==> config.mk <==
export PLATFORM = ihp-sg13g2
export DESIGN_NAME = event_packetizer
export DESIGN_NICKNAME = d
export VERILOG_FILES = /design/src/rtl/event_packetizer.sv
export SDC_FILE = /design/constraint.sdc
export NUM_CORES = 1
export LEC_CHECK = 0
export BUFFER_PORTS_ARGS = -buffer_cell sg13g2_buf_2
export CAP_MARGIN = 30
export CORE_MARGIN = 20
export CORE_UTILIZATION = 40
export DETAILED_ROUTE_END_ITERATION = 7
export SYNTH_ARGS = -nofsm -noshare
export SYNTH_HDL_FRONTEND = slang
export SYNTH_SLANG_ARGS = --single-unit
==> constraint.sdc <==
create_clock -name clk -period 1.5 [get_ports clk]
set_clock_uncertainty 0.05 [all_clocks]
set_input_delay 0.075 -clock clk [delete_from_list [all_inputs] [get_ports clk]]
set_output_delay 0.075 -clock clk [all_outputs]
set_load 0.02 [all_outputs]
==> src/rtl/event_packetizer.sv <==
// Event packetizer: snapshots per-unit spike/event flags on a sample strobe,
// scans the units one per cycle and queues a timestamped packet per active unit.
module event_packetizer #(
    parameter int NUM_UNITS  = 4,
    parameter int UID_WIDTH  = 2,
    parameter int TS_WIDTH   = 16,
    parameter int FIFO_DEPTH = 16
) (
    input  logic                            clk,
    input  logic                            rst,
    input  logic [NUM_UNITS-1:0]            spike_detection_array,
    input  logic [2*NUM_UNITS-1:0]          event_out_array,
    input  logic                            sample_strobe,
    output logic [TS_WIDTH+UID_WIDTH+2:0]   pkt_data,
    output logic                            pkt_valid,
    input  logic                            pkt_ready,
    output logic                            busy,
    output logic                            overflow,
    output logic [7:0]                      drop_count
);

    localparam int PW = TS_WIDTH + UID_WIDTH + 3;
    localparam int AW = $clog2(FIFO_DEPTH);
    localparam int CW = AW + 1;
    localparam logic [UID_WIDTH-1:0] LAST = UID_WIDTH'(NUM_UNITS - 1);

    typedef enum logic {IDLE, SCAN} state_t;

    state_t                   state_q, state_d;
    logic [UID_WIDTH-1:0]     idx_q, idx_d;
    logic [TS_WIDTH-1:0]      ts_q, ts_d;
    logic [TS_WIDTH-1:0]      snap_ts_q, snap_ts_d;
    logic [NUM_UNITS-1:0]     snap_spk_q, snap_spk_d;
    logic [2*NUM_UNITS-1:0]   snap_evt_q, snap_evt_d;

    logic [PW-1:0]            mem_q [FIFO_DEPTH];
    logic [AW-1:0]            wr_q, wr_d;
    logic [AW-1:0]            rd_q, rd_d;
    logic [CW-1:0]            count_q, count_d;
    logic                     ovf_q, ovf_d;
    logic [7:0]               drop_q, drop_d;

    logic                     cur_spk;
    logic [1:0]               cur_code;
    logic                     push;
    logic                     strobe_drop;
    logic                     full;
    logic                     push_ok;
    logic                     push_drop;
    logic                     pop;
    logic [8:0]               drop_sum;
    logic [PW-1:0]            push_data;

    assign cur_spk   = snap_spk_q[idx_q];
    assign cur_code  = snap_evt_q[{idx_q, 1'b0} +: 2];
    assign push_data = {snap_ts_q, idx_q, cur_spk, cur_code};

    always_comb begin
        state_d     = state_q;
        idx_d       = idx_q;
        ts_d        = ts_q;
        snap_ts_d   = snap_ts_q;
        snap_spk_d  = snap_spk_q;
        snap_evt_d  = snap_evt_q;
        push        = 1'b0;
        strobe_drop = 1'b0;
        unique case (state_q)
            IDLE: begin
                if (sample_strobe) begin
                    snap_spk_d = spike_detection_array;
                    snap_evt_d = event_out_array;
                    snap_ts_d  = ts_q;
                    ts_d       = ts_q + 1'b1;
                    idx_d      = '0;
                    state_d    = SCAN;
                end
            end
            SCAN: begin
                strobe_drop = sample_strobe;
                push        = cur_spk | (|cur_code);
                if (idx_q == LAST) begin
                    state_d = IDLE;
                end else begin
                    idx_d = idx_q + 1'b1;
                end
            end
            default: state_d = IDLE;
        endcase
    end

    // Full is judged on registered occupancy, so a same-edge pop never frees room
    assign full      = (count_q == CW'(FIFO_DEPTH));
    assign push_ok   = push & ~full;
    assign push_drop = push & full;
    assign pop       = (count_q != '0) & pkt_ready;

    always_comb begin
        wr_d     = wr_q;
        rd_d     = rd_q;
        count_d  = count_q + CW'(push_ok) - CW'(pop);
        ovf_d    = ovf_q | strobe_drop | push_drop;
        drop_sum = {1'b0, drop_q} + 9'(strobe_drop) + 9'(push_drop);
        drop_d   = drop_sum[8] ? 8'hFF : drop_sum[7:0];
        if (push_ok) wr_d = wr_q + 1'b1;
        if (pop)     rd_d = rd_q + 1'b1;
    end

    always_ff @(posedge clk or posedge rst) begin
        if (rst) begin
            state_q    <= IDLE;
            idx_q      <= '0;
            ts_q       <= '0;
            snap_ts_q  <= '0;
            snap_spk_q <= '0;
            snap_evt_q <= '0;
            wr_q       <= '0;
            rd_q       <= '0;
            count_q    <= '0;
            ovf_q      <= 1'b0;
            drop_q     <= '0;
        end else begin
            state_q    <= state_d;
            idx_q      <= idx_d;
            ts_q       <= ts_d;
            snap_ts_q  <= snap_ts_d;
            snap_spk_q <= snap_spk_d;
            snap_evt_q <= snap_evt_d;
            wr_q       <= wr_d;
            rd_q       <= rd_d;
            count_q    <= count_d;
            ovf_q      <= ovf_d;
            drop_q     <= drop_d;
        end
    end

    always_ff @(posedge clk) begin
        if (push_ok) mem_q[wr_q] <= push_data;
    end

    assign pkt_valid  = (count_q != '0);
    assign pkt_data   = pkt_valid ? mem_q[rd_q] : '0;
    assign busy       = (state_q == SCAN);
    assign overflow   = ovf_q;
    assign drop_count = drop_q;

endmodule

* Word level (Yosys, flattened, before mapping)
Memory sizes are Yosys's and may differ from the RTL's.
Index checks and enable logic that the tools add are counted.
** Storage, ports and cells
- Register bits :: 69
- Bits in writable memories :: 336
- Bits of input ports :: 16
- Output and inout bits :: 32
- Logic and storage cells :: 52
- Memories kept :: 1
** Memories
- mem_q :: words 16, bits a word 21, read ports 1, clocked after memory_dff 0, write ports 1, line 36 : logic [PW-1:0] mem_q [FIFO_DEPTH];
** Operators by class
- $add $sub $neg :: 8
- Magnitude comparators :: 1
- Eq/ne operators :: 4
- Shift-type cells :: 1
- Multiplexer cells :: 14
- Bitwise operators :: 8
- Reductions and logical operators :: 4
** Operators by type and width (number)
- 21-bit 2-to-1 mux :: 1
- 16-bit by 1-bit adder with 16-bit output, second input constant :: 1
- 8-bit by 1-bit adder with 9-bit output :: 1
- 9-bit by 1-bit adder with 9-bit output :: 1
- 4-bit by 1-bit adder with 4-bit output, second input constant :: 2
- 8-bit 2-to-1 mux :: 1
- 8-bit by 4-bit variable part select with 2-bit output :: 1
- 1-bit 2-to-1 mux :: 7
- 5-bit by 1-bit adder with 5-bit output :: 1
- 5-bit == test, second input constant :: 1
- 5-bit nonzero test :: 1
- 5-bit by 1-bit subtractor with 5-bit output :: 1
- 2-bit 2-to-1 mux :: 2
- 2-bit inequality test, second input constant :: 2
- 2-bit case mux with 2 select lines :: 1
- 2-bit AND reduction :: 2
- 1-bit AND :: 3
- 2-bit by 3-bit < comparator with 1-bit output, second input constant :: 1
- 1-bit OR :: 3
- 2-bit by 1-bit adder with 2-bit output, second input constant :: 1
- 1-bit binary-select mux with 2-bit select :: 1
- 2-bit == test, second input constant :: 1
- 1-bit inverter :: 2
- 1-bit case mux with 2 select lines :: 1
- 2-bit OR reduction :: 1

* Depth between registers and ports, before layout
Gate-level depths: netlist of the first run.
- Depth after elaboration :: 7
- Mapped depth :: 12
- Gate-level depth less buffers :: 5

* Worst setup path after synthesis of the first run
OpenSTA, ideal clock, no wires.
- Path kind :: register to register
- From :: register idx_q[0]
- To :: memory mem_q[4][3] (netlist name)
- Setup time :: 122 ps
- Arrival time :: 1449 ps
- Required time :: 1328 ps
- Setup slack :: -121 ps
- Cell stages (with the launch flop) :: 13
- Buffers on the path :: 7
- Period minus slack after synthesis :: 1621 ps
- Cells stage by stage :: dfrbpq_1 -> buf_8 -> mux4_1 -> buf_8 -> or3_1 -> buf_8 -> and3_2 -> buf_8 -> buf_16 -> nand3_1 -> buf_4 -> buf_16 -> mux2_1
** On the way
- Cells in the longest elaborated chain, start to end :: 7
- Elaborated cells between the ends (all ways) :: 9
- Classes of those cells :: 1 x shift; 5 x mux; 2 x bitwise; 1 x reduce/logical
** RTL lines
- from (decl) :: line 30 : logic [UID_WIDTH-1:0] idx_q, idx_d;
- from (signal assigned) :: line 123 : idx_q <= idx_d;
- 8-bit by 4-bit variable part select with 2-bit output / 1-bit binary-select mux with 2-bit select (equally long branches) :: line 55, 54
- 2-bit OR reduction / 1-bit 2-to-1 mux (equally long branches) :: line 80, 54
- 1-bit OR :: line 80 : push = cur_spk | (|cur_code);
- 1-bit 2-to-1 mux :: line 67 : unique case (state_q)
- 1-bit AND :: line 93 : assign push_ok = push & ~full;
- 1-bit 2-to-1 mux :: line 137 : if (push_ok) mem_q[wr_q] <= push_data;
- 1-bit 2-to-1 mux (implied by the code) :: line 137
- to (decl) :: line 36
Several ways; a longest one is shown, not always the timed one. The select of a mux whose other input is x is not followed.

* Worst setup path after layout of the first run
- From :: register idx_q[0]
- To :: memory mem_q[12][1] (netlist name)
Same word-level chain as after synthesis.

==> results.sh, run 1 <==
export IMPL_outcome="complete, but fails checks"
export IMPL_failed_checks="setup timing"
export IMPL_final_common_cell="dfrbpq_1"
export IMPL_fmax_ghz=0.617
export IMPL_pwr_share_comb_pct=31.4
export IMPL_multi_input_area_sq_um=12600
export IMPL_grt_first_pass_wirelength_microns=89200
export IMPL_worst_pin_slew_ns=0.270
export IMPL_n_fill_cell=4326
export IMPL_dr_pass1_iters=4
export IMPL_power_density_nw_per_um2=960
export IMPL_whs_ns=0.133
export IMPL_worstSkewPairLatency_ns=0.29
export IMPL_clk_pin_slew_worst_paths_ns=0.02
export IMPL_switching_power_mw=9.03
export IMPL_use_metal4_pct=0.141
export IMPL_die_y_microns=334
export IMPL_leakage_nw=3000
export IMPL_layout_nets=1802
export IMPL_mappedNetlistArea_sq_um=34600
export IMPL_tap_cells=0
export IMPL_grt_ovfl_total=0
export IMPL_cp_required_ns=1.62
export IMPL_hold_path_class="primary input to register"
export IMPL_antenna_found_initial=0
export IMPL_yosysWarnings=1
export IMPL_placed_cells=1667
export IMPL_end_kind="register"
export IMPL_postLayoutCellArea_sq_um=43900
export IMPL_dr_total_vias=10623
export IMPL_first_global_vias=11818
export IMPL_cts_sinks=405
export IMPL_finalWorstSetupSlack_ns=-0.120
export IMPL_ir_worst_vdd_uv=12700
export IMPL_rows=77
export IMPL_drive_gt1_share_pct=16.3
export IMPL_critPathBufInv=4
export IMPL_avgSynthCellArea_sq_um=28.7
export IMPL_layout_cells_non_filler=1790
export IMPL_ff_latch_area_sq_um=19800
export IMPL_final_setup_tns_ns=-23.74
export IMPL_grt_start_max_net_pins=9
export IMPL_place_congestion=0.494
export IMPL_gr_max_usage_layer="Metal2"
export IMPL_crit_fanout=8
export IMPL_initialDrtViolationCount=375
export IMPL_cts_max_level=3
export IMPL_wl_microns=59600
export IMPL_ctsRootBufferMaster="buf_16"
export IMPL_vias_per_cell=5.93
export IMPL_ys_seq_area_share_pct=57.4
export IMPL_cts_tree="built"
export IMPL_antenna_left=0
export IMPL_crit_slowest_cell="mux4_1"
export IMPL_critPathArrivalTime_ns=1.74
export IMPL_drv_fanout=0
export IMPL_die_x_microns=334
export IMPL_numPortBuffers=47
export IMPL_slew_limit_headroom_pct=89.2
export IMPL_cpLargestDelayFamily="simple AND/OR/NAND/NOR gates"
export IMPL_grt_use_total_pct=6.89
export IMPL_hold_viol_final=0
export IMPL_p_clk_share_pct=22.7
export IMPL_fp_coreArea_sq_um=85500
export IMPL_final_cell_mix="dfrbpq_1, mux2_1, tiehi"
export IMPL_place_area_sq_um=38300
export IMPL_p_sw_share_pct=21.4
export IMPL_avgRoutedWirePerCell_microns=33.3
export IMPL_start_util_pct=40.4
export IMPL_cts_buffers=60
export IMPL_intPower_mw=33.1
export IMPL_final_util_pct=51.4
export IMPL_ios=48
export IMPL_syn2layout_area_growth_pct=27.1
export IMPL_crit_chain="mux4_1 > or3_1 > and3_2 > buf_8 > buf_8 > nand4_1 > buf_2 > buf_16 > mux2_1"
export IMPL_fin_crit_sh_pct=108
export IMPL_max_cap_violations=0
export IMPL_grtUsagemetal2_pct=16.8
export IMPL_synth_distinct_cells=33
export IMPL_crit_top_cell="buf_8"
export IMPL_period_needed_ns=1.62
export IMPL_worst_setup_path_type="register to register"
export IMPL_ys_ff_latch=405
export IMPL_dp_hpwl_microns=42800
export IMPL_gr_usage_metal3_pct=11.2
export IMPL_clock_path_buffers=3
export IMPL_critical_path_max_stage_delay_ns=0.22
export IMPL_setup_viol=316
export IMPL_dieArea_sq_um=112000
export IMPL_synth_cells=1206
export IMPL_synthFlopType="dfrbpq_1"
export IMPL_drc=0
export IMPL_crit_path_start_kind="register"
export IMPL_pwr_share_seq_pct=45.9
export IMPL_rsz0062_at_grt="yes"
export IMPL_n_antenna_cell=0
export IMPL_drv_slew=0
-- layer usage --
| metal | up-vias | wire length (microns) |
|---|---|---|
| Metal5 | - | 4 |
| Metal4 | 2 | 678 |
| Metal3 | 88 | 26400 |
| Metal2 | 4856 | 32400 |
| Metal1 | 5677 | - |
-- sequential cells by signal, indices dropped and copies added (netlist names), 2 cells and up --
name and cells:
mem_q 336, wr_q 4, rd_q 4, ts_q 16, count_q 5, snap_evt_q 8, drop_count 8, idx_q 2
snap_spk_q 4, snap_ts_q 16
-- cells in the mapped netlist (2+ instances only) --
master	count	area, sq um
and3_2	4	50.8
xnor2_1	20	290
mux2_1	367	6660
o21ai_1	9	81.6
mux4_1	108	4120
nor3_1	3	27.2
nand2b_1	4	36.3
or2_1	5	45.4
buf_8	23	543
nor2_1	15	109
buf_1	76	552
a21o_1	2	25.4
buf_4	11	160
nand3_1	22	200
nand2_1	16	116
inv_1	8	43.5
and2_1	23	209
a21oi_1	10	90.7
nor2b_1	7	63.5
nor4_2	2	43.5
and4_1	4	58.1
a22oi_1	5	54.2
buf_2	14	127
nand4_1	15	163
buf_16	15	680
xor2_1	6	87.1
dfrbpq_1	405	19800
nor3_2	2	32.7
-- kinds of logic after synthesis --
family	count (synthesis)	synth area share, %
muxes	475	31.2
DFF	405	57.4
buffers and inverters	147	6.09
other	1	0.0210
AOI/OAI and AO/OA	26	0.729
xor gates and xnor gates	26	1.09
and+or+nand+nor	126	3.48
-- cell type report --
| cell class | count | area share (%) |
|---|---|---|
| clock buffers | 66 | 6.77 |
| inverters | 8 | 0.103 |
| repair buffers | 322 | 13.7 |
| multi-input cells | 653 | 28.7 |
| flip-flops and latches | 405 | 45.2 |
| tie cells | 336 | 5.55 |
-- power by group through the flow --
stage | sequential [mW] | clock (mW) | combinational (mW)
after floorplan | 18.9 | 0 | 9.00
after global placement | 19.4 | 0 | 11.0
after detailed placement | 19.5 | 0 | 11.1
after CTS | 19.4 | 9.64 | 12.3
after global routing | 19.6 | 10.0 | 14.0
final | 19.4 | 9.56 | 13.2
-- path summary, 6_finish.rpt --
path | cells past startpoint | startpoint | endpoint | slack, ns
max in group asynchronous | 5 | rst | ts_q[5] | 0.58
max | 9 | idx_q[0] | mem_q[12][1] | -0.12
max reg2reg | 9 | idx_q[0] | mem_q[12][1] | -0.12
min reg2reg | 1 | ts_q[0] | ts_q[0] | 0.24
min | 4 | sample_strobe | overflow | 0.13
min in group asynchronous | 3 | rst | idx_q[0] | 0.40
-- per-stage QoR --
stage	worst slack [ns]	total power, mW
after global routing	-0.224	43.6
after global placement	-0.237	30.4
after floorplan	-0.121	27.9
after CTS	-0.152	41.3
final	-0.120	42.2
after detailed placement	-0.411	30.5
-- repair_timing --
action / in CTS / in global routing
resized for setup: 121 / 72
setup endpoints to repair: 359 / 374
hold buffers: 14 / 0
setup buffers: 32 / 18
endpoints found under the hold margin: 17 / 0
pin swaps: 4 / 14
-- worst reg2reg max path: stages, from the launching register on --
cell and delay (ns):
dfrbpq_2 0.21, mux4_1 0.22, or3_1 0.10, and3_2 0.19, buf_8 0.09, buf_8 0.07, nand4_1 0.16, buf_2 0.17
buf_16 0.10, mux2_1 0.13
No activity file was read; power rests on OpenSTA's default activity.
==> run 2, diff against run 1 <==
CORE_ASPECT_RATIO = 1.2   (was unset)
==> results.sh, run 2 (synthesis results as in run 1) <==
export IMPL_cts_max_level=3
export IMPL_drv_fanout=0
export IMPL_final_cell_mix="dfrbpq_1, mux2_1, tiehi"
export IMPL_regMostFlops="mem_q"
export IMPL_period_needed_ns=1.62
export IMPL_drive_gt1_share_pct=16.0
export IMPL_avgRoutedWirePerCell_microns=33.0
export IMPL_r2r_setup_slack_ns=-0.12
export IMPL_syn2layout_area_growth_pct=27.3
export IMPL_endpoint="mem_q[13][17]"
export IMPL_r2r_end="mem_q[13][17]"
export IMPL_grt_ovfl_total=0
export IMPL_failed_checks="setup timing"
export IMPL_final_common_cell="dfrbpq_1"
export IMPL_rows=84
export IMPL_crit_path_start_kind="register"
export IMPL_antenna_found_initial=0
export IMPL_first_global_vias=12016
export IMPL_wl_microns=59500
export IMPL_worstSkewPairLatency_ns=0.29
export IMPL_leakage_nw=2960
export IMPL_critPathArrivalTime_ns=1.73
export IMPL_tap_cells=0
export IMPL_outcome="complete, but fails checks"
export IMPL_drv_slew=0
export IMPL_r2r_start="idx_q[0]"
export IMPL_clk_pin_slew_worst_paths_ns=0.02
export IMPL_place_congestion=0.469
export IMPL_initialDrtViolationCount=353
export IMPL_dr_pass1_iters=4
export IMPL_ctsRootBufferMaster="buf_16"
export IMPL_reg2reg_depth=8
export IMPL_cts_sinks=405
export IMPL_cts_tree="built"
export IMPL_cp_required_ns=1.61
export IMPL_end_kind="register"
export IMPL_rsz0062_at_grt="yes"
export IMPL_vias_per_cell=5.96
export IMPL_largestRegisters="mem_q x336, snap_ts_q x16, ts_q x16"
export IMPL_fin_crit_sh_pct=108
export IMPL_ir_worst_vdd_uv=18000
export IMPL_clock_path_buffers=3
export IMPL_start_util_pct=40.6
export IMPL_dp_hpwl_microns=43500
export IMPL_crit_fanout=7
export IMPL_n_antenna_cell=0
export IMPL_setup_viol=299
export IMPL_fp_coreArea_sq_um=85000
export IMPL_dieArea_sq_um=112000
export IMPL_grt_start_max_net_pins=9
export IMPL_slew_limit_headroom_pct=85.4
export IMPL_fmax_ghz=0.618
export IMPL_die_y_microns=362
export IMPL_worst_pin_slew_ns=0.367
export IMPL_finalWorstSetupSlack_ns=-0.119
export IMPL_worst_setup_path_type="register to register"
export IMPL_largest_register_ff_count=336
export IMPL_power_density_nw_per_um2=962
export IMPL_cts_buffers=60
export IMPL_grt_use_total_pct=7.02
export IMPL_dr_total_vias=10742
export IMPL_max_cap_violations=0
export IMPL_hold_path_class="primary input to async pin"
export IMPL_die_x_microns=308
export IMPL_hold_viol_final=0
export IMPL_layout_nets=1815
export IMPL_grt_first_pass_wirelength_microns=90900
export IMPL_final_setup_tns_ns=-11.33
export IMPL_antenna_left=0
export IMPL_drc=0
export IMPL_pre_cts_slack_ns=-0.223
export IMPL_crit_start="idx_q[0]"
export IMPL_numPortBuffers=47
export IMPL_ios=48
-- run 2: cell count changes in the layout (fill, tap and decap cells not counted), moves of 2 or more --
cell	change
buf_1	+12
buf_8	+4
and2_1	+2
and2_2	-2
buf_16	-2
-- run 2: critical path, stage by stage (launching register included) --
cell	delay [ns]
dfrbpq_2	0.21
mux4_1	0.22
or3_1	0.11
and3_2	0.22
buf_8	0.11
nand4_1	0.16
buf_2	0.16
buf_8	0.11
mux2_1	0.14
-- run 2: cell type report --
type	instances	area (sq um)
inverter	8	45.4
fill	4332	41000
sequential	405	19800
clock buffer	66	2970
multi-input combinational	653	12600
tie	336	2440
timing repair buffer	335	6080
-- run 2: through the flow --
stage | power (mW) | instance area, sq um | util, % | hold WS, ns | cells
4_1_cts | 41.6 | 42900 | 50.5 | 0.0201 | 1777
2_1_floorplan | 27.9 | 37000 | - | 0.154 | 1541
6_report | 42.3 | 44000 | 51.7 | 0.0356 | 1803
3_3_place_gp | 30.6 | 38300 | 45.0 | 0.218 | 1673
5_1_grt | 43.8 | 44000 | 51.7 | 0.0244 | 1803
3_5_place_dp | 30.7 | 38300 | 45.0 | 0.216 | 1673
-- run 2: worst min-delay path by stage --
stage	startpoint	to	slack, ns	cells after the start
4_1_cts	rst	rd_q[0]	0.02	2
2_1_floorplan	event_out_array[0]	snap_evt_q[0]	0.15	1
3_5_place_dp	spike_detection_array[0]	snap_spk_q[0]	0.22	2
6_report	rst	rd_q[0]	0.04	2
5_1_grt	rst	rd_q[0]	0.02	2
3_3_place_gp	spike_detection_array[3]	snap_spk_q[3]	0.22	2
-- run 2: per-layer routing --
layer	vias to the layer above	track usage, %	routed length, microns
Metal5	-	0	0
Metal4	0	0.117	1110
Metal3	120	11.1	25400
Metal2	4926	17.4	32900
Metal1	5696	-	-
-- run 2: timing repair --
| action | in CTS | in global routing |
|---|---|---|
| hold endpoints to repair | 16 | 0 |
| setup buffers | 28 | 27 |
| gates cloned | 0 | 0 |
| setup endpoints to repair | 355 | 362 |
| gates resized for setup | 124 | 71 |
| pin swaps | 5 | 10 |
| hold buffers | 13 | 0 |
-- run 2: where the power goes --
part	switching [mW]	internal, mW
logic	4.84	8.68
registers	1.08	18.2
clock network	3.20	6.34
==> run 3, diff against run 2 <==
MAX_ROUTING_LAYER = Metal4   (was unset)
PLACE_DENSITY = 0.63   (was unset)
SKIP_LAST_GASP = 1   (was unset)
==> results.sh, run 3 (synthesis results as in run 1) <==
export IMPL_slew_limit_headroom_pct=85.6
export IMPL_cpLargestDelayFamily="simple AND/OR/NAND/NOR gates"
export IMPL_fp_coreArea_sq_um=85000
export IMPL_hold_end="drop_count[0]"
export IMPL_regMostFlops="mem_q"
export IMPL_die_y_microns=362
export IMPL_crit_path_start_kind="register"
export IMPL_grt_start_max_net_pins=9
export IMPL_wl_microns=59500
export IMPL_r2r_start="idx_q[0]"
export IMPL_worst_pin_slew_ns=0.360
export IMPL_whs_ns=0.0917
export IMPL_n_antenna_cell=0
export IMPL_critical_path_max_stage_delay_ns=0.22
export IMPL_final_util_pct=51.0
export IMPL_ctsRootBufferMaster="buf_16"
export IMPL_final_cell_mix="dfrbpq_1, mux2_1, tiehi"
export IMPL_min_from="sample_strobe"
export IMPL_largest_register_ff_count=336
export IMPL_rsz0062_at_grt="yes"
export IMPL_cp_required_ns=1.61
export IMPL_intPower_mw=32.6
export IMPL_r2r_setup_slack_ns=-0.1
export IMPL_critPathBufInv=3
export IMPL_end_kind="register"
export IMPL_clk_pin_slew_worst_paths_ns=0.02
export IMPL_power_density_nw_per_um2=957
export IMPL_worst_setup_path_type="register to register"
export IMPL_critPathArrivalTime_ns=1.71
export IMPL_crit_chain="mux4_1 > or3_1 > and3_2 > buf_2 > nand4_1 > buf_2 > buf_8 > mux2_1"
export IMPL_layout_cells_non_filler=1803
export IMPL_n_fill_cell=4386
export IMPL_drv_slew=0
export IMPL_place_congestion=0.571
export IMPL_crit_top_cell="buf_2"
export IMPL_p_clk_share_pct=23.0
export IMPL_tap_cells=0
export IMPL_drc=0
export IMPL_finalWorstSetupSlack_ns=-0.0999
export IMPL_drive_gt1_share_pct=15.9
export IMPL_hold_path_class="primary input to register"
export IMPL_initialDrtViolationCount=449
export IMPL_numPortBuffers=47
export IMPL_rows=84
export IMPL_cts_buffers=60
export IMPL_largestRegisters="mem_q x336, snap_ts_q x16, ts_q x16"
export IMPL_fmax_ghz=0.625
export IMPL_hold_viol_final=0
export IMPL_start_util_pct=40.6
export IMPL_leakage_nw=2970
export IMPL_placed_cells=1683
export IMPL_fin_crit_sh_pct=107
export IMPL_antenna_left=0
export IMPL_failed_checks="setup timing"
export IMPL_outcome="complete, but fails checks"
export IMPL_layout_nets=1815
export IMPL_power_mw=41.5
export IMPL_cts_max_level=3
export IMPL_switching_power_mw=8.91
export IMPL_ios=48
export IMPL_pre_cts_slack_ns=-0.160
export IMPL_dr_pass1_iters=4
export IMPL_die_x_microns=308
export IMPL_worstSkewPairLatency_ns=0.29
export IMPL_period_needed_ns=1.60
export IMPL_syn2layout_area_growth_pct=25.6
export IMPL_ir_worst_vdd_uv=13900
export IMPL_grt_use_total_pct=9.50
export IMPL_pwr_share_seq_pct=46.6
export IMPL_drv_fanout=0
export IMPL_grt_ovfl_total=0
export IMPL_dr_total_vias=10736
export IMPL_dieArea_sq_um=112000
export IMPL_vias_per_cell=5.95
export IMPL_cts_tree="built"
export IMPL_antenna_found_initial=0
export IMPL_first_global_vias=11913
export IMPL_max_cap_violations=0
export IMPL_reg2reg_depth=8
export IMPL_pwr_share_comb_pct=30.3
export IMPL_cts_sinks=405
export IMPL_crit_fanout=7
export IMPL_avgRoutedWirePerCell_microns=33.0
export IMPL_dp_hpwl_microns=43900
export IMPL_whs_path_depth=4
export IMPL_p_sw_share_pct=21.4
export IMPL_grt_first_pass_wirelength_microns=89500
export IMPL_clock_path_buffers=3
export IMPL_final_common_cell="dfrbpq_1"
export IMPL_setup_viol=274
export IMPL_r2r_end="mem_q[12][10]"
export IMPL_crit_slowest_cell="mux4_1"
==> run 3: changes by cell type in the layout (fill, tap and decap cells not counted), moves of 4 or more <==
cell	previous run	this run
buf_16	118	104
buf_2	55	66
buf_8	81	72
buf_4	15	22
buf_1	119	123
==> run 3: cell type report <==
type,count,area (sq um),area share (%)
multi-input cells,653,12600,29.1
repair buffers,335,5480,12.6
flip-flops and latches,405,19800,45.7
tie cells,336,2440,5.62
clock buffers,66,2970,6.85
inverters,8,45.4,0.104
==> run 3: worst max-delay path by stage <==
| stage | start | to | cells after the start |
|---|---|---|---|
| 6_report | idx_q[0] | mem_q[12][10] | 8 |
| 4_1_cts | rd_q[0] | pkt_data[5] | 6 |
| 3_5_place_dp | idx_q[0] | mem_q[7][4] | 7 |
| 5_1_grt | rd_q[0] | pkt_data[5] | 6 |
| 2_1_floorplan | idx_q[0] | mem_q[4][3] | 12 |
| 3_3_place_gp | idx_q[0] | mem_q[7][3] | 7 |
==> run 3: what timing repair did <==
action | in CTS | in global routing
hold buffers | 14 | 0
gates resized for setup | 63 | 54
pin swaps | 6 | 9
endpoints found under the setup margin | 350 | 358
setup buffers | 17 | 26
endpoints found under the hold margin | 18 | 0
==> run 3: metrics by stage <==
step                      cell area, sq um  TNS (ns)
after floorplan                      37000    -25.66
after global placement               38800    -18.08
after detailed placement             38800    -30.27
after CTS                            42700    -11.47
after global routing                 43400    -37.35
final                                43400    -11.02
==> run 3: power groups by stage <==
| stage | Combinational, mW | Sequential (mW) | Clock, mW |
|---|---|---|---|
| after CTS | 12.2 | 19.4 | 9.65 |
| after global placement | 11.3 | 19.4 | 0 |
| after detailed placement | 11.3 | 19.5 | 0 |
| final | 12.6 | 19.4 | 9.57 |
| after floorplan | 9.00 | 18.9 | 0 |
| after global routing | 13.3 | 19.6 | 10.0 |
==> run 3: worst min-delay path: stages <==
cell and delay [ns]:
buf_2 0.09, o21ai_1 0.10, a22oi_1 0.06, nand4_1 0.04
==> run 3: layer usage <==
metal	wire length, microns	vias up	part of all wire [%]	global-route usage (%)
Metal5	0	-	0	-
Metal4	809	0	1.4	0.0490
Metal3	25800	101	43	11.0
Metal2	32900	4910	55	17.1
Metal1	-	5725	-	-
